File: src/rtl/sqrt_lut_ctrl.sv
// LUT-based integer square root: normalises the input into ROM range by even shifts,
// rescales the ROM output by the matching half-shift, and buffers results in a credit-guarded FIFO.
module sqrt_lut_ctrl #(
    parameter int IN_WIDTH   = 20,
    parameter int ADDR_WIDTH = 10,
    parameter int DATA_WIDTH = 10,
    parameter int FRAC_BITS  = 4,
    parameter int ROM_LAT    = 1,
    parameter int FIFO_DEPTH = 4
) (
    input  logic                  clk,
    input  logic                  rst_n,
    input  logic                  in_valid,
    output logic                  in_ready,
    input  logic [IN_WIDTH-1:0]   in_data,
    output logic [ADDR_WIDTH-1:0] rom_addr,
    input  logic [DATA_WIDTH-1:0] rom_rd_data,
    output logic                  out_valid,
    input  logic                  out_ready,
    output logic [DATA_WIDTH-1:0] out_data
);
    localparam int SHIFT_MAX = IN_WIDTH - ADDR_WIDTH;
    localparam int K_MAX     = SHIFT_MAX / 2;
    localparam int K_W       = $clog2(K_MAX + 2);
    localparam int RW        = DATA_WIDTH + K_MAX + 2;
    localparam int PTR_W     = $clog2(FIFO_DEPTH);
    localparam int SUM_W     = $clog2(2 * FIFO_DEPTH + 1);

    logic                  w_accept;
    logic                  w_pop;
    logic                  w_wr;
    logic                  w_found;
    logic [K_W-1:0]        w_k;
    logic [RW-1:0]         w_sum;
    logic [DATA_WIDTH-1:0] w_res;
    logic [SUM_W-1:0]      w_inflight;

    logic [ADDR_WIDTH-1:0] r_rom_addr;
    logic [ROM_LAT:0]      r_pv;
    logic [K_W-1:0]        r_pk [ROM_LAT+1];
    logic [DATA_WIDTH-1:0] r_mem [FIFO_DEPTH];
    logic [PTR_W-1:0]      r_wptr;
    logic [PTR_W-1:0]      r_rptr;
    logic [SUM_W-1:0]      r_cnt;

    assign w_accept  = in_valid & in_ready;
    assign w_wr      = r_pv[ROM_LAT];
    assign out_valid = (r_cnt != '0);
    assign w_pop     = out_valid & out_ready;
    assign rom_addr  = r_rom_addr;
    assign out_data  = out_valid ? r_mem[r_rptr] : '0;

    // Smallest even shift that brings the sample into ROM range; k is half of it.
    always_comb begin
        w_k     = K_W'(K_MAX);
        w_found = 1'b0;
        for (int unsigned i = 0; i <= unsigned'(K_MAX); i++) begin
            if (!w_found && ((in_data >> (2 * i + ADDR_WIDTH)) == '0)) begin
                w_k     = K_W'(i);
                w_found = 1'b1;
            end
        end
    end

    always_ff @(posedge clk) begin
        if (!rst_n) begin
            r_pv       <= '0;
            r_rom_addr <= '0;
        end else begin
            r_pv <= {r_pv[ROM_LAT-1:0], w_accept};
            if (w_accept)
                r_rom_addr <= ADDR_WIDTH'(in_data >> {w_k, 1'b0});
        end
    end

    always_ff @(posedge clk) begin
        r_pk[0] <= w_k;
        for (int unsigned i = 1; i <= unsigned'(ROM_LAT); i++)
            r_pk[i] <= r_pk[i-1];
    end

    // sqrt(a*4^k) = sqrt(a)*2^k: scale the fixed-point ROM value back, then round off the fraction.
    always_comb begin
        w_sum = ((RW'(rom_rd_data) << r_pk[ROM_LAT]) + ((RW'(1) << FRAC_BITS) >> 1)) >> FRAC_BITS;
        w_res = (|w_sum[RW-1:DATA_WIDTH]) ? '1 : w_sum[DATA_WIDTH-1:0];
    end

    always_comb begin
        w_inflight = '0;
        for (int unsigned i = 0; i <= unsigned'(ROM_LAT); i++)
            if (r_pv[i])
                w_inflight = w_inflight + SUM_W'(1);
    end

    // Credit counts every sample already committed to reach the FIFO, so it can never overflow.
    assign in_ready = rst_n && ((r_cnt + w_inflight) < SUM_W'(FIFO_DEPTH));

    always_ff @(posedge clk) begin
        if (w_wr)
            r_mem[r_wptr] <= w_res;
    end

    always_ff @(posedge clk) begin
        if (!rst_n) begin
            r_wptr <= '0;
            r_rptr <= '0;
            r_cnt  <= '0;
        end else begin
            if (w_wr)
                r_wptr <= r_wptr + PTR_W'(1);
            if (w_pop)
                r_rptr <= r_rptr + PTR_W'(1);
            case ({w_wr, w_pop})
                2'b10:   r_cnt <= r_cnt + SUM_W'(1);
                2'b01:   r_cnt <= r_cnt - SUM_W'(1);
                default: r_cnt <= r_cnt;
            endcase
        end
    end
endmodule

File: config.mk
export PLATFORM = ihp-sg13g2
export DESIGN_NAME = sqrt_lut_ctrl
export DESIGN_NICKNAME = d
export VERILOG_FILES = /design/src/rtl/sqrt_lut_ctrl.sv
export SDC_FILE = /design/constraint.sdc
export NUM_CORES = 1
export LEC_CHECK = 0
export BUFFER_PORTS_ARGS = -buffer_cell sg13g2_buf_4
export CAP_MARGIN = 20
export CORE_ASPECT_RATIO = 0.9
export CORE_MARGIN = 20
export CORE_UTILIZATION = 55
export DETAILED_ROUTE_END_ITERATION = 10
export PLACE_DENSITY = 0.86
export SETUP_SLACK_MARGIN = 0.05
export SLEW_MARGIN = 20
export SYNTH_ARGS = -nofsm -noshare
export SYNTH_HDL_FRONTEND = slang
export SYNTH_SLANG_ARGS = --single-unit
File: constraint.sdc
create_clock -name clk -period 2.6 [get_ports clk]
set_clock_uncertainty 0.05 [all_clocks]
set_input_delay 0.65 -clock clk [delete_from_list [all_inputs] [get_ports clk]]
set_output_delay 0.65 -clock clk [all_outputs]
set_load 0.05 [all_outputs]
# Yosys cells after proc, flatten, opt, wreduce, memory -nomap -nowiden
# Memories as Yosys holds them, arrays and structs flattened. A register that Yosys moved wholly into a read port is not among the register bits.
# Cells that the tools add are included.
# Widths: inputs -> output; s select.
dict set report totals {
  ff_bits 20
  mem_bits_rw 46
  output_inout_bits 22
  wordCells 58
  n_memories 2
}
dict set report op_classes {
  add_sub_neg 7
  order_cmp 1
  eq_ne 2
  n_shift 2
  n_mux 20
  bitwise 2
  n_reduce_logical 17
}
# name words width read_ports rd_clocked_by_memory_dff write_ports line
set memory_table {}
lappend memory_table {r_mem 4 10 1 1 1 41} ;# logic [DATA_WIDTH-1:0] r_mem [FIFO_DEPTH];
lappend memory_table {r_pk 2 3 2 0 2 40} ;# logic [K_W-1:0] r_pk [ROM_LAT+1];
# op n
set op_table {}
lappend op_table {{$logic_not 20->1} 5}
lappend op_table {{$mux 10} 2}
lappend op_table {{$shr 20x4->10} 1}
lappend op_table {{$mux 3} 6}
lappend op_table {{$add 17x4->17 const B} 1}
lappend op_table {{$shl 10x3->17} 1}
lappend op_table {{$add 4x1->4 const B} 2}
lappend op_table {{$mux 1} 8}
lappend op_table {{$pmux 4 s2} 1}
lappend op_table {{$logic_and 1x1->1} 5}
lappend op_table {{$add 2x1->2 const B} 2}
lappend op_table {{$add 4x4->4} 1}
lappend op_table {{$logic_not 1->1} 4}
lappend op_table {{$lt 4x3->1 const B} 1}
lappend op_table {{$mux 2} 2}
lappend op_table {{$mux 4} 1}
lappend op_table {{$reduce_bool 4->1} 1}
lappend op_table {{$sub 4x1->4 const B} 1}
lappend op_table {{$reduce_or 3->1} 1}
lappend op_table {{$and 1x1->1} 2}
lappend op_table {{$eq 2x1->1 const B} 1}
lappend op_table {{$eq 2x2->1 const B} 1}
lappend op_table {{$reduce_bool 2->1} 1}

# Longest topological paths before layout
# Gate-level depths: netlist of run 1.
dict set report logic_depth {
  ltp_word 16
  depth_mapped 10
  depth_no_buf 7
}

# Worst setup path before layout of run 1
# Ideal clock, no wire load.
dict set report synth_timing {
  path_type {input to output}
  startpoint {input port rst_n}
  endpoint {output port in_ready}
  arrival_time_ps 1227
  required_ps 1900
  setup_slack_ps 673
  stages 3
  path_cell_list {buf_1 -> inv_1 -> a21oi_1}
}
dict set report synth_via {
  elab_chain_len 1
}
# element line
set synth_lines {}
lappend synth_lines {{from (decl)} 12} ;# input logic rst_n,
lappend synth_lines {{$logic_and 1x1->1} 96} ;# assign in_ready = rst_n && ((r_cnt + w_inflight) < SUM_W'(FIFO_DEPTH));
lappend synth_lines {{to (decl)} 14} ;# output logic in_ready,
# Every way passes these cells.

# Worst setup path after layout of run 1
dict set report layout_timing {
  startpoint {register r_cnt[1]}
  endpoint {output port out_data[5]}
}
dict set report layout_via {
  elab_chain_len 2
}
# element line
set layout_lines {}
lappend layout_lines {{from (decl)} 44} ;# logic [SUM_W-1:0] r_cnt;
lappend layout_lines {{from (signal assigned)} 114} ;# 2'b10: r_cnt <= r_cnt + SUM_W'(1);
lappend layout_lines {{from (signal assigned)} 115} ;# 2'b01: r_cnt <= r_cnt - SUM_W'(1);
lappend layout_lines {{from (signal assigned)} 116} ;# default: r_cnt <= r_cnt;
lappend layout_lines {{$reduce_bool 4->1} 48} ;# assign out_valid = (r_cnt != '0);
lappend layout_lines {{$mux 10} 51} ;# assign out_data = out_valid ? r_mem[r_rptr] : '0;
lappend layout_lines {{to (decl)} 20} ;# output logic [DATA_WIDTH-1:0] out_data
# Every way passes these cells.

==> results of run 1 <==
==> power breakdown <==
group / internal, mW / switching, mW
Clock: 0.477 / 0.303
Sequential: 1.53 / 0.0676
Combinational: 0.375 / 0.435
==> Yosys cell counts (all sizes together) (2+ instances only) <==
cell type  instances  share of area [%]
buf               46                5.5
nor2b             15                1.6
nand2             42                3.5
a22oi              9                1.1
inv               37                2.3
a21oi             50                5.6
and3              11                1.6
nor3              25                3.1
nor2              44                3.7
and2              24                2.5
or4                3               0.50
mux4              12                5.3
o21ai             39                4.1
or3                3               0.44
nand4              5               0.63
dfrbpq            68                 38
or2                8               0.84
nand2b             8               0.84
xor2               3               0.50
nand3b             2               0.29
xnor2              7                1.2
a221oi            13                2.2
mux2              47                9.9
nor4               7                1.6
nand3             23                2.4
==> cell families (layout without fill, tap and decap cells) <==
kind of cell / after synthesis / count (layout) / synth area share, %
other cells: 1 / 68 / 0.0839
compound gates: 112 / 112 / 13.1
buf+inv: 83 / 159 / 7.86
simple gates: 220 / 220 / 23.6
flops: 68 / 68 / 38.5
mux: 59 / 59 / 15.1
xor+xnor: 10 / 10 / 1.68
==> per-stage QoR <==
step	utilization, %	hold WS [ns]
6_report	68.1	0.144
5_1_grt	68.1	0.149
4_1_cts	68.1	0.146
3_5_place_dp	65.0	0.137
3_3_place_gp	65.0	0.136
2_1_floorplan	-	0.134
==> cell type report <==
class	instances	area [um^2]
tie cells	68	494
fillers	703	4780
flip-flops and latches	68	3330
clock buffers	17	392
multi-input cells	401	4640
inverters	37	201
clock inverters	12	65.3
repair buffers	93	1070
==> worst paths after layout <==
kind / endpoint / slack, ns / cells after the start
min reg2reg: r_pk[0][3]$_DFF_P_ / 0.14 / 0
max reg2reg: r_mem[3][8]$_DFFE_PP_ / 0.62 / 8
max: out_data[5] / 0.32 / 4
min: r_pk[0][3]$_DFF_P_ / 0.14 / 0
==> flip-flops by register name, summed over array words and instances, names as in the netlist, named ones only <==
register / count
r_pv: 2
r_mem: 40
r_pk: 6
r_cnt: 4
rom_addr: 10
r_rptr: 2
r_wptr: 2
==> worst max-delay path, stage by stage (launching register included) <==
cell	delay, ns
dfrbpq_1	0.24
nor4_1	0.56
buf_1	0.27
nor2b_1	0.07
buf_4	0.11
==> layer usage <==
metal / GRT usage [%] / up-vias / part of all wire (%) / wire [um]
Metal3: 13.7 / 109 / 45 / 7590
Metal1: - / 2202 / - / -
Metal2: 20.6 / 1979 / 51 / 8690
Metal5: 0 / - / 0 / 0
Metal4: 0.129 / 0 / 3.8 / 638
==> report_table.html, run 1 <==
<table>
<tr><th>Metric</th><th>Value</th></tr>
<tr><th colspan="2">Synth</th></tr>
<tr><td>Average cell area after synthesis</td><td>15.7 um^2</td></tr>
<tr><td>Flip-flop cell with the highest count after synthesis</td><td>dfrbpq_1</td></tr>
<tr><td>Register bit count reported by yosys</td><td>68</td></tr>
<tr><td>Number of warnings issued by yosys</td><td>1</td></tr>
<tr><td>Sequential share of the synthesized area</td><td>38.5%</td></tr>
<tr><td>Number of distinct standard cells referenced by the synthesized netlist</td><td>35</td></tr>
<tr><td>Post-synthesis cell count</td><td>553</td></tr>
<tr><td>Netlist area before placement</td><td>8650 um^2</td></tr>
<tr><th colspan="2">Detailed routing</th></tr>
<tr><td>Number of remaining DRC errors</td><td>0</td></tr>
<tr><td>Antenna-violating nets left</td><td>0</td></tr>
<tr><td>Number of optimization iterations in the first detailed-route pass</td><td>4</td></tr>
<tr><td>Average wire per standard cell</td><td>24.3 um</td></tr>
<tr><td>Sum of routed wire length over all layers</td><td>16.9 mm</td></tr>
<tr><td>Per-cell via count in the routed design</td><td>6.16</td></tr>
<tr><td>Vias post-DR</td><td>4290</td></tr>
<tr><td>Detailed Route Iter0 Violations</td><td>349</td></tr>
<tr><th colspan="2">Placement</th></tr>
<tr><td>Gpl congestion</td><td>0.544</td></tr>
<tr><td>DP Area</td><td>9740 um^2</td></tr>
<tr><td># port buffers</td><td>55</td></tr>
<tr><td>Cell total after placement</td><td>667</td></tr>
<tr><td>Post-detail-place hpwl</td><td>13.3 mm</td></tr>
<tr><td>Dpl ws</td><td>0.437 ns</td></tr>
<tr><th colspan="2">Global route</th></tr>
<tr><td>Overall overflow remaining after global route</td><td>0</td></tr>
<tr><td>Initial antenna violation count</td><td>0</td></tr>
<tr><td>Tot GR Track Use</td><td>8.46%</td></tr>
<tr><td>Global-route wire length before repair</td><td>27.3 mm</td></tr>
<tr><td>Pin count of the biggest net entering global routing</td><td>17</td></tr>
<tr><td>Number of global-route vias before repair</td><td>4463</td></tr>
<tr><th colspan="2">Pwr</th></tr>
<tr><td>Leakage dissipation</td><td>365 nW</td></tr>
<tr><td>Cell Pwr Density</td><td>313 nW/um^2</td></tr>
<tr><td>IR Drop Worst-Case VDD</td><td>6.55 mV</td></tr>
<tr><td>Tot Pwr</td><td>3.19 mW</td></tr>
<tr><th colspan="2">Finish</th></tr>
<tr><td>Cell area after layout</td><td>10200 um^2</td></tr>
<tr><td>Final instance count without filler cells</td><td>696</td></tr>
<tr><td>Layout overhead on the synthesized area</td><td>17.8%</td></tr>
<tr><td>Fraction of final layout cells sized beyond drive strength 1</td><td>12.9%</td></tr>
<tr><td>Commonest cells after routing, fill and taps aside</td><td>dfrbpq_1 (68), tiehi (68), buf_4 (56)</td></tr>
<tr><td>Final net count</td><td>720</td></tr>
<tr><td>Antenna cell count</td><td>0</td></tr>
<tr><th colspan="2">Worst setup path</th></tr>
<tr><td>Crit path required time</td><td>1.90 ns</td></tr>
<tr><td>Critical Path Sink Type</td><td>primary output</td></tr>
<tr><td>Critical Path Source Type</td><td>flip-flop</td></tr>
<tr><td>CP Max Fanout</td><td>7</td></tr>
<tr><td>Crit Reg-Reg Startpoint</td><td>r_pk[0][4]$_DFF_P_</td></tr>
<tr><td>Data arrival time of the worst path</td><td>1.58 ns</td></tr>
<tr><td>Start point of the critical path</td><td>r_cnt[1]$_SDFFE_PN0P_</td></tr>
<tr><td>Path type of the worst setup path</td><td>flip-flop to primary output</td></tr>
<tr><th colspan="2">Run status</th></tr>
<tr><td>Outcome</td><td>complete, but fails checks</td></tr>
<tr><td>Violations in the final reports</td><td>fanout limit</td></tr>
<tr><th colspan="2">STA</th></tr>
<tr><td>Top achievable clock speed</td><td>438 MHz</td></tr>
<tr><td>Setup-violating endpoint count in the final report</td><td>0</td></tr>
<tr><td>Count of pins over their slew limit</td><td>0</td></tr>
<tr><td>Hold Violations, Final</td><td>0</td></tr>
<tr><td>Setup TNS</td><td>0 ns</td></tr>
<tr><td>Pins over their fanout limit</td><td>1</td></tr>
<tr><td>Unrepaired setup endpoints after global routing</td><td>false</td></tr>
<tr><td>Worst path setup slack after routing</td><td>0.318 ns</td></tr>
<tr><td>Normalized max-slew margin</td><td>73.6%</td></tr>
<tr><td>Minimum clock period</td><td>2.28 ns</td></tr>
<tr><td>Worst-margin pin slew</td><td>0.662 ns</td></tr>
<tr><td>Share of the clock period used by the worst path after layout</td><td>87.8%</td></tr>
<tr><th colspan="2">Clocking</th></tr>
<tr><td>Maximum number of buffers from clock root to sink</td><td>2</td></tr>
<tr><td>Number of buffers inserted during clock tree synthesis</td><td>17</td></tr>
<tr><td>Total of cells resized after clock tree synthesis</td><td>0</td></tr>
<tr><td>CTS tree</td><td>done</td></tr>
<tr><td>Clock Pin Slew Worst Setup and Hold Paths</td><td>0.03 ns</td></tr>
<tr><td>H-Tree Depth</td><td>4</td></tr>
<tr><td>Number of setup buffers added after CTS</td><td>0</td></tr>
<tr><td>Clk Tree Root Cell</td><td>buf_4</td></tr>
<tr><td>Insertion delay to the later sink of the worst-skew pair</td><td>0.33 ns</td></tr>
<tr><td>Clk sink count</td><td>68</td></tr>
<tr><td>Number of buffers added to fix hold violations after cts</td><td>0</td></tr>
<tr><th colspan="2">Die</th></tr>
<tr><td>Number of I/O pins</td><td>56</td></tr>
<tr><td>Area of the core region</td><td>15000 um^2</td></tr>
<tr><td>Area enclosed by the die boundary</td><td>27400 um^2</td></tr>
<tr><td>Standard-cell row count</td><td>30</td></tr>
<tr><td>Number of well-tap cells placed</td><td>0</td></tr>
<tr><td>Effective utilization at floorplan</td><td>57.8%</td></tr>
<tr><td>Height of the die</td><td>159 um</td></tr>
<tr><td>Die boundary width</td><td>172 um</td></tr>
<tr><th colspan="2">Worst hold path</th></tr>
<tr><td>Path category of the worst min-delay check</td><td>flip-flop to flip-flop</td></tr>
<tr><td>Worst Hold Launch</td><td>r_pk[0][0]$_DFF_P_</td></tr>
<tr><th colspan="2">Job</th></tr>
<tr><td>Number of violations of the max-capacitance limit</td><td>0</td></tr>
</table>
No activity file was read; power rests on OpenSTA's default activity.
==> run 2, diff against run 1 <==
--- a/config.mk
+++ b/config.mk
@@ -5,13 +5,14 @@
 export SDC_FILE = /design/constraint.sdc
 export NUM_CORES = 1
 export LEC_CHECK = 0
+export ABC_AREA = 1
 export BUFFER_PORTS_ARGS = -buffer_cell sg13g2_buf_4
 export CAP_MARGIN = 20
 export CORE_ASPECT_RATIO = 0.9
 export CORE_MARGIN = 20
 export CORE_UTILIZATION = 55
 export DETAILED_ROUTE_END_ITERATION = 10
-export PLACE_DENSITY = 0.86
+export PLACE_DENSITY = 0.88
 export SETUP_SLACK_MARGIN = 0.05
 export SLEW_MARGIN = 20
 export SYNTH_ARGS = -nofsm -noshare
==> run 2 against run 1 <==
Effect of this change:
- the flow still finishes with violations (fanout limit)
- clock-buffer cell count unchanged
- total power increased by 21%
- critical path depth unchanged
- synthesized cell count shrank 5.2%
- first-iteration DRC count is 19% lower
- worst setup slack improved by 0.056 ns
- fmax is 2.5% higher
- largest cell class unchanged
==> report_table.html, run 2 <==
<table>
<tr><th>Metric</th><th>Value</th></tr>
<tr><th colspan="2">Run status</th></tr>
<tr><td>Outcome</td><td>complete, but fails checks</td></tr>
<tr><td>Violations in the final reports</td><td>fanout limit</td></tr>
<tr><th colspan="2">Worst hold path</th></tr>
<tr><td>Number of stages on the worst hold path</td><td>0 (unchanged)</td></tr>
<tr><td>Path category of the worst min-delay check</td><td>flip-flop to flip-flop</td></tr>
<tr><th colspan="2">Pwr</th></tr>
<tr><td>Int Pwr</td><td>2.66 mW (+11%)</td></tr>
<tr><td>Cell Pwr Density</td><td>429 nW/um^2 (+37%)</td></tr>
<tr><td>Switching power total</td><td>1.21 mW (+51%)</td></tr>
<tr><td>Switching Share</td><td>31.3% (+6.1 points)</td></tr>
<tr><td>IR Drop Worst-Case VDD</td><td>7.75 mV (+18%)</td></tr>
<tr><td>Sequential share of power</td><td>46.5% (-3.7 points)</td></tr>
<tr><td>Leakage dissipation</td><td>294 nW (-19%)</td></tr>
<tr><td>Portion of total power attributed to the clock network</td><td>20.0% (-4.4 points)</td></tr>
<tr><td>Combinational cell fraction of total power</td><td>33.5% (+8.1 points)</td></tr>
<tr><th colspan="2">Clocking</th></tr>
<tr><td>Insertion delay to the later sink of the worst-skew pair</td><td>0.33 ns (about the same)</td></tr>
<tr><td>Maximum number of buffers from clock root to sink</td><td>2 (unchanged)</td></tr>
<tr><td>H-Tree Depth</td><td>4 (unchanged)</td></tr>
<tr><td>Clk Tree Root Cell</td><td>buf_4</td></tr>
<tr><td>Number of setup buffers added after CTS</td><td>0 (unchanged)</td></tr>
<tr><td>Number of buffers inserted during clock tree synthesis</td><td>17 (unchanged)</td></tr>
<tr><td>Clock Pin Slew Worst Setup and Hold Paths</td><td>0.03 ns (about the same)</td></tr>
<tr><td>CTS tree</td><td>done</td></tr>
<tr><td>Clk sink count</td><td>68 (unchanged)</td></tr>
<tr><td>Number of buffers added to fix hold violations after cts</td><td>0 (unchanged)</td></tr>
<tr><td>Total of cells resized after clock tree synthesis</td><td>0 (unchanged)</td></tr>
<tr><th colspan="2">Global route</th></tr>
<tr><td>Global-route wire length before repair</td><td>22.2 mm (-19%)</td></tr>
<tr><td>Initial antenna violation count</td><td>0 (unchanged)</td></tr>
<tr><td>Number of global-route vias before repair</td><td>3735 (-16%)</td></tr>
<tr><td>Pin count of the biggest net entering global routing</td><td>17 (unchanged)</td></tr>
<tr><td>Overall overflow remaining after global route</td><td>0 (unchanged)</td></tr>
<tr><td>Tot GR Track Use</td><td>7.95% (-0.52 points)</td></tr>
<tr><th colspan="2">Synth</th></tr>
<tr><td>Top post-synthesis cells by count</td><td>nand2_1 (92), o21ai_1 (71), dfrbpq_1 (68)</td></tr>
<tr><td>Post-synthesis cell count</td><td>524 (-5.2%)</td></tr>
<tr><td>Register bit count reported by yosys</td><td>68 (unchanged)</td></tr>
<tr><td>Portion of synthesized cell area occupied by the leading cell type</td><td>45.4% (+7.0 points)</td></tr>
<tr><td>Sequential share of the synthesized area</td><td>45.4% (+7.0 points)</td></tr>
<tr><td>Netlist area before placement</td><td>7330 um^2 (-15%)</td></tr>
<tr><td>Average cell area after synthesis</td><td>14.0 um^2 (-11%)</td></tr>
<tr><td>Most frequent cell after synthesis</td><td>nand2_1</td></tr>
<tr><td>Number of warnings issued by yosys</td><td>1 (unchanged)</td></tr>
<tr><td>Flip-flop cell with the highest count after synthesis</td><td>dfrbpq_1</td></tr>
<tr><td>Cell accounting for the most synthesized area</td><td>dfrbpq_1</td></tr>
<tr><td>Top cells by area in the synthesized netlist</td><td>dfrbpq_1 (45%), nand2_1 (9.1%), o21ai_1 (8.8%)</td></tr>
<tr><td>Number of distinct standard cells referenced by the synthesized netlist</td><td>33 (-5.7%)</td></tr>
<tr><th colspan="2">Detailed routing</th></tr>
<tr><td>Topmost layer with routed signal wires</td><td>Metal4</td></tr>
<tr><td>Number of remaining DRC errors</td><td>0 (unchanged)</td></tr>
<tr><td>Average wire per standard cell</td><td>20.1 um (-17%)</td></tr>
<tr><td>Per-cell via count in the routed design</td><td>5.54 (-10%)</td></tr>
<tr><td>Metal3 layer wire length in the routed design</td><td>5.23 mm (-31%)</td></tr>
<tr><td>Total Metal4 wirelength after detailed routing</td><td>476 um (-25%)</td></tr>
<tr><td>Antenna-violating nets left</td><td>0 (unchanged)</td></tr>
<tr><td>Sum of routed wire length over all layers</td><td>13.7 mm (-19%)</td></tr>
<tr><td>Number of optimization iterations in the first detailed-route pass</td><td>4 (unchanged)</td></tr>
<tr><td>DRT Metal2 WL</td><td>7.95 mm (-8.5%)</td></tr>
<tr><td>Detailed Route Iter0 Violations</td><td>281 (-19%)</td></tr>
<tr><td>Vias post-DR</td><td>3775 (-12%)</td></tr>
<tr><th colspan="2">Die</th></tr>
<tr><td>Area enclosed by the die boundary</td><td>24200 um^2 (-12%)</td></tr>
<tr><td>Number of well-tap cells placed</td><td>0 (unchanged)</td></tr>
<tr><td>Standard-cell row count</td><td>28 (-6.7%)</td></tr>
<tr><td>Die boundary width</td><td>162 um (-6.1%)</td></tr>
<tr><td>Area of the core region</td><td>12900 um^2 (-14%)</td></tr>
<tr><td>Number of I/O pins</td><td>56 (unchanged)</td></tr>
<tr><td>Effective utilization at floorplan</td><td>57.0% (-0.79 points)</td></tr>
<tr><td>Height of the die</td><td>150 um (-6.0%)</td></tr>
<tr><th colspan="2">Finish</th></tr>
<tr><td>Antenna cell count</td><td>0 (unchanged)</td></tr>
<tr><td>Most common cell after layout, fill and taps aside</td><td>nand2_1</td></tr>
<tr><td>Commonest cells after routing, fill and taps aside</td><td>nand2_1 (92), o21ai_1 (71), inv_1 (69)</td></tr>
<tr><td>Final instance count without filler cells</td><td>681 (-2.2%)</td></tr>
<tr><td>Layout overhead on the synthesized area</td><td>23.2%</td></tr>
<tr><td>Fraction of final layout cells sized beyond drive strength 1</td><td>13.2% (+0.28 points)</td></tr>
<tr><td>Reg with most FFs</td><td>r_mem</td></tr>
<tr><td>Number of flip-flops in the largest register</td><td>40 (unchanged)</td></tr>
<tr><td>Final net count</td><td>705 (-2.1%)</td></tr>
<tr><th colspan="2">STA</th></tr>
<tr><td>Count of pins over their slew limit</td><td>0 (unchanged)</td></tr>
<tr><td>Worst-margin pin slew</td><td>0.588 ns (-0.0737 ns)</td></tr>
<tr><td>Top achievable clock speed</td><td>449 MHz (+2.5%)</td></tr>
<tr><td>Setup TNS</td><td>0 ns (unchanged)</td></tr>
<tr><td>Setup-violating endpoint count in the final report</td><td>0 (unchanged)</td></tr>
<tr><td>Share of the clock period used by the worst path after layout</td><td>85.6% (-2.2 points)</td></tr>
<tr><td>Pins over their fanout limit</td><td>1 (unchanged)</td></tr>
<tr><td>Hold Violations, Final</td><td>0 (unchanged)</td></tr>
<tr><td>Worst path setup slack after routing</td><td>0.374 ns (+0.0561 ns)</td></tr>
<tr><td>Normalized max-slew margin</td><td>76.5% (+2.9 points)</td></tr>
<tr><td>Min Hold Slack</td><td>0.138 ns (-0.00639 ns)</td></tr>
<tr><td>Minimum clock period</td><td>2.23 ns (-0.0561 ns)</td></tr>
<tr><td>Unrepaired setup endpoints after global routing</td><td>false</td></tr>
<tr><th colspan="2">Worst setup path</th></tr>
<tr><td>Critical Path Sink Type</td><td>primary output</td></tr>
<tr><td>Critical Path Source Type</td><td>flip-flop</td></tr>
<tr><td>CP Max Fanout</td><td>7 (unchanged)</td></tr>
<tr><td>Path type of the worst setup path</td><td>flip-flop to primary output</td></tr>
<tr><td>Slowest stage cell, crit path</td><td>nor4_1</td></tr>
<tr><td>Slowest cell delay on critical path</td><td>0.50 ns (-0.06 ns)</td></tr>
<tr><td>Crit path required time</td><td>1.90 ns (about the same)</td></tr>
<tr><td>Series of cell instances along the critical path</td><td>nor4_1, buf_1, a21oi_1, buf_4</td></tr>
<tr><td>Data arrival time of the worst path</td><td>1.53 ns (-0.05 ns)</td></tr>
<tr><td>Worst Reg-to-Reg Cells</td><td>13 (+5)</td></tr>
<tr><th colspan="2">Placement</th></tr>
<tr><td>Post-detail-place hpwl</td><td>11.0 mm (-18%)</td></tr>
<tr><td>Gpl congestion</td><td>0.514 (-5.6%)</td></tr>
<tr><td>Cell total after placement</td><td>652 (-2.2%)</td></tr>
<tr><td>Dpl ws</td><td>0.339 ns (-0.0981 ns)</td></tr>
<tr><td># port buffers</td><td>55 (unchanged)</td></tr>
<tr><th colspan="2">Job</th></tr>
<tr><td>Number of violations of the max-capacitance limit</td><td>0 (unchanged)</td></tr>
</table>
[run 2: power groups by stage]
stage               clock (mW)  sequential, mW  combinational [mW]
floorplan                    0            1.83               0.834
global placement             0            1.80                1.27
detailed placement           0            1.81                1.30
CTS                      0.790            1.80                1.31
global route             0.827            1.82                1.42
finish                   0.775            1.80                1.30
[run 2: path summary, 6_finish.rpt]
check | from | to | slack (ns)
min reg2reg | r_pk[0][0]$_DFF_P_ | r_pk[0][3]$_DFF_P_ | 0.14
min | r_pk[0][0]$_DFF_P_ | r_pk[0][3]$_DFF_P_ | 0.14
max | r_cnt[1]$_SDFFE_PN0P_ | out_data[3] | 0.37
max reg2reg | r_pk[0][3]$_DFF_P_ | r_mem[0][8]$_DFFE_PP_ | 0.57
[run 2: metal layers]
metal   up-vias  GRT usage [%]
Metal1     2011              -
Metal2     1655           22.1
Metal3      109           11.1
Metal4        0         0.0966
Metal5        -              0
[run 2: logic make-up (layout without fill, tap and decap cells)]
group	count (synthesis)	count (layout)	share of synthesized area [%]
AOI/OAI and AO/OA	137	137	17.3
xor gates and xnor gates	6	6	1.19
buffers and inverters	84	174	8.47
DFF	68	68	45.4
muxes	14	14	3.47
other	1	68	0.0990
and+or+nand+nor	214	214	24.0
[run 2: area by class of cell]
type,instances,area (um^2)
Multi-Input combinational cell,371,3370
Timing Repair Buffer,86,1020
Clock buffer,17,392
Tie cell,68,494
Inverter,59,352
Fill cell,627,3820
Clock inverter,12,65.3
Sequential cell,68,3330
[run 2: critical path, delay by kind of cell, from the launching register on]
family / cells / cell delay [ns]
flip-flops: 1 / 0.22
AND/OR/NAND/NOR: 1 / 0.50
buffers and inverters: 2 / 0.40
AO/OA/AOI/OAI: 1 / 0.08
[run 2: per-stage QoR]
| stage | instance area (um^2) | total power, mW | utilization, % |
|---|---|---|---|
| 2_1_floorplan | 7820 | 2.66 | - |
| 3_3_place_gp | 8570 | 3.07 | 66.7 |
| 3_5_place_dp | 8570 | 3.11 | 66.7 |
| 4_1_cts | 9030 | 3.90 | 70.2 |
| 5_1_grt | 9030 | 4.06 | 70.2 |
| 6_report | 9030 | 3.87 | 70.2 |
==> run 3, diff against run 2 <==
--- a/config.mk
+++ b/config.mk
@@ -10,9 +10,10 @@
 export CAP_MARGIN = 20
 export CORE_ASPECT_RATIO = 0.9
 export CORE_MARGIN = 20
-export CORE_UTILIZATION = 55
+export CORE_UTILIZATION = 60
 export DETAILED_ROUTE_END_ITERATION = 10
-export PLACE_DENSITY = 0.88
+export PLACE_DENSITY = 0.94
+export REMOVE_ABC_BUFFERS = 1
 export SETUP_SLACK_MARGIN = 0.05
 export SLEW_MARGIN = 20
 export SYNTH_ARGS = -nofsm -noshare
==> run 3 against run 2 <==
Effect of this change:
- the run still ends with fanout limit unresolved
- fmax down 2.0%
- sequential share of layout area hardly changed
- core utilization is 5.8 points higher
- routed wire length rose by 3.5%
- non-clock buffer count fell by 2
- sequential power about the same
- sequential cell count did not move
- combinational power hardly changed
- worst setup slack worse by 0.045 ns
==> report_table.html, run 3 (synthesis gave the netlist of run 2 again) <==
<table>
<tr><th>Metric</th><th>Value</th></tr>
<tr><th colspan="2">Detailed routing</th></tr>
<tr><td>Antenna-violating nets left</td><td>0 (unchanged)</td></tr>
<tr><td>Average wire per standard cell</td><td>20.8 um (+3.8%)</td></tr>
<tr><td>Vias post-DR</td><td>3842 (+1.8%)</td></tr>
<tr><td>Sum of routed wire length over all layers</td><td>14.1 mm (+3.5%)</td></tr>
<tr><td>Per-cell via count in the routed design</td><td>5.66 (+2.1%)</td></tr>
<tr><td>Detailed Route Iter0 Violations</td><td>270 (-3.9%)</td></tr>
<tr><td>Number of remaining DRC errors</td><td>0 (unchanged)</td></tr>
<tr><td>Number of optimization iterations in the first detailed-route pass</td><td>4 (unchanged)</td></tr>
<tr><th colspan="2">Global route</th></tr>
<tr><td>Pin count of the biggest net entering global routing</td><td>17 (unchanged)</td></tr>
<tr><td>Tot GR Track Use</td><td>8.78% (+0.84 points)</td></tr>
<tr><td>Global-route wire length before repair</td><td>23.1 mm (+4.0%)</td></tr>
<tr><td>Number of global-route vias before repair</td><td>3815 (+2.1%)</td></tr>
<tr><td>Initial antenna violation count</td><td>0 (unchanged)</td></tr>
<tr><td>Overall overflow remaining after global route</td><td>0 (unchanged)</td></tr>
<tr><th colspan="2">STA</th></tr>
<tr><td>Setup-violating endpoint count in the final report</td><td>0 (unchanged)</td></tr>
<tr><td>Normalized max-slew margin</td><td>70.1% (-6.4 points)</td></tr>
<tr><td>Minimum clock period</td><td>2.27 ns (+0.0453 ns)</td></tr>
<tr><td>Share of the clock period used by the worst path after layout</td><td>87.4% (+1.7 points)</td></tr>
<tr><td>Hold Violations, Final</td><td>0 (unchanged)</td></tr>
<tr><td>Unrepaired setup endpoints after global routing</td><td>false</td></tr>
<tr><td>Pins over their fanout limit</td><td>1 (unchanged)</td></tr>
<tr><td>Setup TNS</td><td>0 ns (unchanged)</td></tr>
<tr><td>Top achievable clock speed</td><td>440 MHz (-2.0%)</td></tr>
<tr><td>Min Hold Slack</td><td>0.144 ns (+0.00567 ns)</td></tr>
<tr><td>Worst-margin pin slew</td><td>0.749 ns (+0.160 ns)</td></tr>
<tr><td>Count of pins over their slew limit</td><td>0 (unchanged)</td></tr>
<tr><th colspan="2">Run status</th></tr>
<tr><td>Outcome</td><td>complete, but fails checks</td></tr>
<tr><td>Violations in the final reports</td><td>fanout limit</td></tr>
<tr><th colspan="2">Finish</th></tr>
<tr><td>Fraction of final layout cells sized beyond drive strength 1</td><td>13.5% (+0.33 points)</td></tr>
<tr><td>Antenna cell count</td><td>0 (unchanged)</td></tr>
<tr><td>Final net count</td><td>703 (-0.28%)</td></tr>
<tr><td>Commonest cells after routing, fill and taps aside</td><td>nand2_1 (92), o21ai_1 (71), inv_1 (69)</td></tr>
<tr><td>Fill cells</td><td>513 (-18%)</td></tr>
<tr><td>Most common cell after layout, fill and taps aside</td><td>nand2_1</td></tr>
<tr><td>Number of flip-flops in the largest register</td><td>40 (unchanged)</td></tr>
<tr><td>Reg with most FFs</td><td>r_mem</td></tr>
<tr><td>Layout overhead on the synthesized area</td><td>23.0%</td></tr>
<tr><th colspan="2">Job</th></tr>
<tr><td>Number of violations of the max-capacitance limit</td><td>0 (unchanged)</td></tr>
<tr><th colspan="2">Clocking</th></tr>
<tr><td>Number of buffers added to fix hold violations after cts</td><td>0 (unchanged)</td></tr>
<tr><td>Insertion delay to the later sink of the worst-skew pair</td><td>0.33 ns (about the same)</td></tr>
<tr><td>Clk Tree Root Cell</td><td>buf_4</td></tr>
<tr><td>Clk sink count</td><td>68 (unchanged)</td></tr>
<tr><td>Clock Pin Slew Worst Setup and Hold Paths</td><td>0.03 ns (about the same)</td></tr>
<tr><td>Total of cells resized after clock tree synthesis</td><td>0 (unchanged)</td></tr>
<tr><td>Number of setup buffers added after CTS</td><td>0 (unchanged)</td></tr>
<tr><td>H-Tree Depth</td><td>4 (unchanged)</td></tr>
<tr><td>Number of buffers inserted during clock tree synthesis</td><td>17 (unchanged)</td></tr>
<tr><td>CTS tree</td><td>done</td></tr>
<tr><td>Maximum number of buffers from clock root to sink</td><td>2 (unchanged)</td></tr>
<tr><th colspan="2">Worst setup path</th></tr>
<tr><td>Path type of the worst setup path</td><td>flip-flop to primary output</td></tr>
<tr><td>Register-to-register setup slack</td><td>0.44 ns (-0.13 ns)</td></tr>
<tr><td>CP Max Fanout</td><td>8 (+1)</td></tr>
<tr><td>Crit path required time</td><td>1.90 ns (about the same)</td></tr>
<tr><td>Critical Path Sink Type</td><td>primary output</td></tr>
<tr><td>Critical Path Source Type</td><td>flip-flop</td></tr>
<tr><td>Data arrival time of the worst path</td><td>1.57 ns (+0.04 ns)</td></tr>
<tr><th colspan="2">Die</th></tr>
<tr><td>Number of well-tap cells placed</td><td>0 (unchanged)</td></tr>
<tr><td>Standard-cell row count</td><td>27 (-3.6%)</td></tr>
<tr><td>Number of I/O pins</td><td>56 (unchanged)</td></tr>
<tr><td>Area enclosed by the die boundary</td><td>22700 um^2 (-6.2%)</td></tr>
<tr><td>Die boundary width</td><td>157 um (-3.2%)</td></tr>
<tr><td>Height of the die</td><td>145 um (-3.1%)</td></tr>
<tr><td>Area of the core region</td><td>11900 um^2 (-7.8%)</td></tr>
<tr><td>Effective utilization at floorplan</td><td>61.8% (+4.8 points)</td></tr>
<tr><th colspan="2">Pwr</th></tr>
<tr><td>IR Drop Worst-Case VDD</td><td>7.24 mV (-6.5%)</td></tr>
<tr><td>Tot Pwr</td><td>3.89 mW (+0.54%)</td></tr>
<tr><td>Cell Pwr Density</td><td>432 nW/um^2 (+0.66%)</td></tr>
<tr><td>Leakage dissipation</td><td>238 nW (-19%)</td></tr>
<tr><th colspan="2">Worst hold path</th></tr>
<tr><td>Path category of the worst min-delay check</td><td>flip-flop to flip-flop</td></tr>
<tr><th colspan="2">Placement</th></tr>
<tr><td>Post-detail-place hpwl</td><td>11.2 mm (+2.5%)</td></tr>
<tr><td># port buffers</td><td>55 (unchanged)</td></tr>
<tr><td>Gpl congestion</td><td>0.539 (+5.0%)</td></tr>
</table>
[run 3: cell count changes in the layout (fill, tap and decap cells not counted)]
cell,delta
buf_1,-4
buf_2,+2
[run 3: worst max-delay path, cell delays in order (launching register included)]
cell and delay [ns]:
dfrbpq_1 0.21, nor4_1 0.51, buf_1 0.31, a21oi_1 0.09
buf_4 0.12
[run 3: final timing paths]
kind                           end  cells after the start                  start
max                    out_data[4]                      4  r_cnt[3]$_SDFFE_PN0P_
min reg2reg     r_pk[0][3]$_DFF_P_                      0     r_pk[0][0]$_DFF_P_
min             r_pk[0][3]$_DFF_P_                      0     r_pk[0][0]$_DFF_P_
max reg2reg  r_mem[3][8]$_DFFE_PP_                     12     r_pk[0][3]$_DFF_P_
[run 3: cell type report]
type | instances | area, um^2 | area share, %
Multi-Input combinational cell | 371 | 3370 | 37.4
Sequential cell | 68 | 3330 | 36.9
Timing Repair Buffer | 84 | 1010 | 11.2
Tie cell | 68 | 494 | 5.47
Clock buffer | 17 | 392 | 4.35
Inverter | 59 | 352 | 3.90
Clock inverter | 12 | 65.3 | 0.724
[run 3: through the flow]
stage                     cells  setup WS (ns)  util [%]  area [um^2]
after global placement      650          0.438      72.2         8560
after global routing        679          0.144      76.1         9020
after CTS                   679          0.283      76.1         9020
final                       679          0.329      76.1         9020
after detailed placement    650          0.332      72.2         8560
after floorplan             566          0.575         -         7550
[run 3: report_power, final]
| group | switching, mW | internal (mW) | total, mW |
|---|---|---|---|
| Combinational | 0.840 | 0.476 | 1.32 |
| Clock | 0.302 | 0.477 | 0.779 |
| Sequential | 0.0928 | 1.71 | 1.80 |
[run 3: routing by layer]
metal | vias up | routed length [um] | global-route usage (%)
Metal5 | - | 0 | 0
Metal4 | 0 | 790 | 0.0991
Metal3 | 158 | 5610 | 12.6
Metal2 | 1680 | 7740 | 23.6
Metal1 | 2004 | - | -
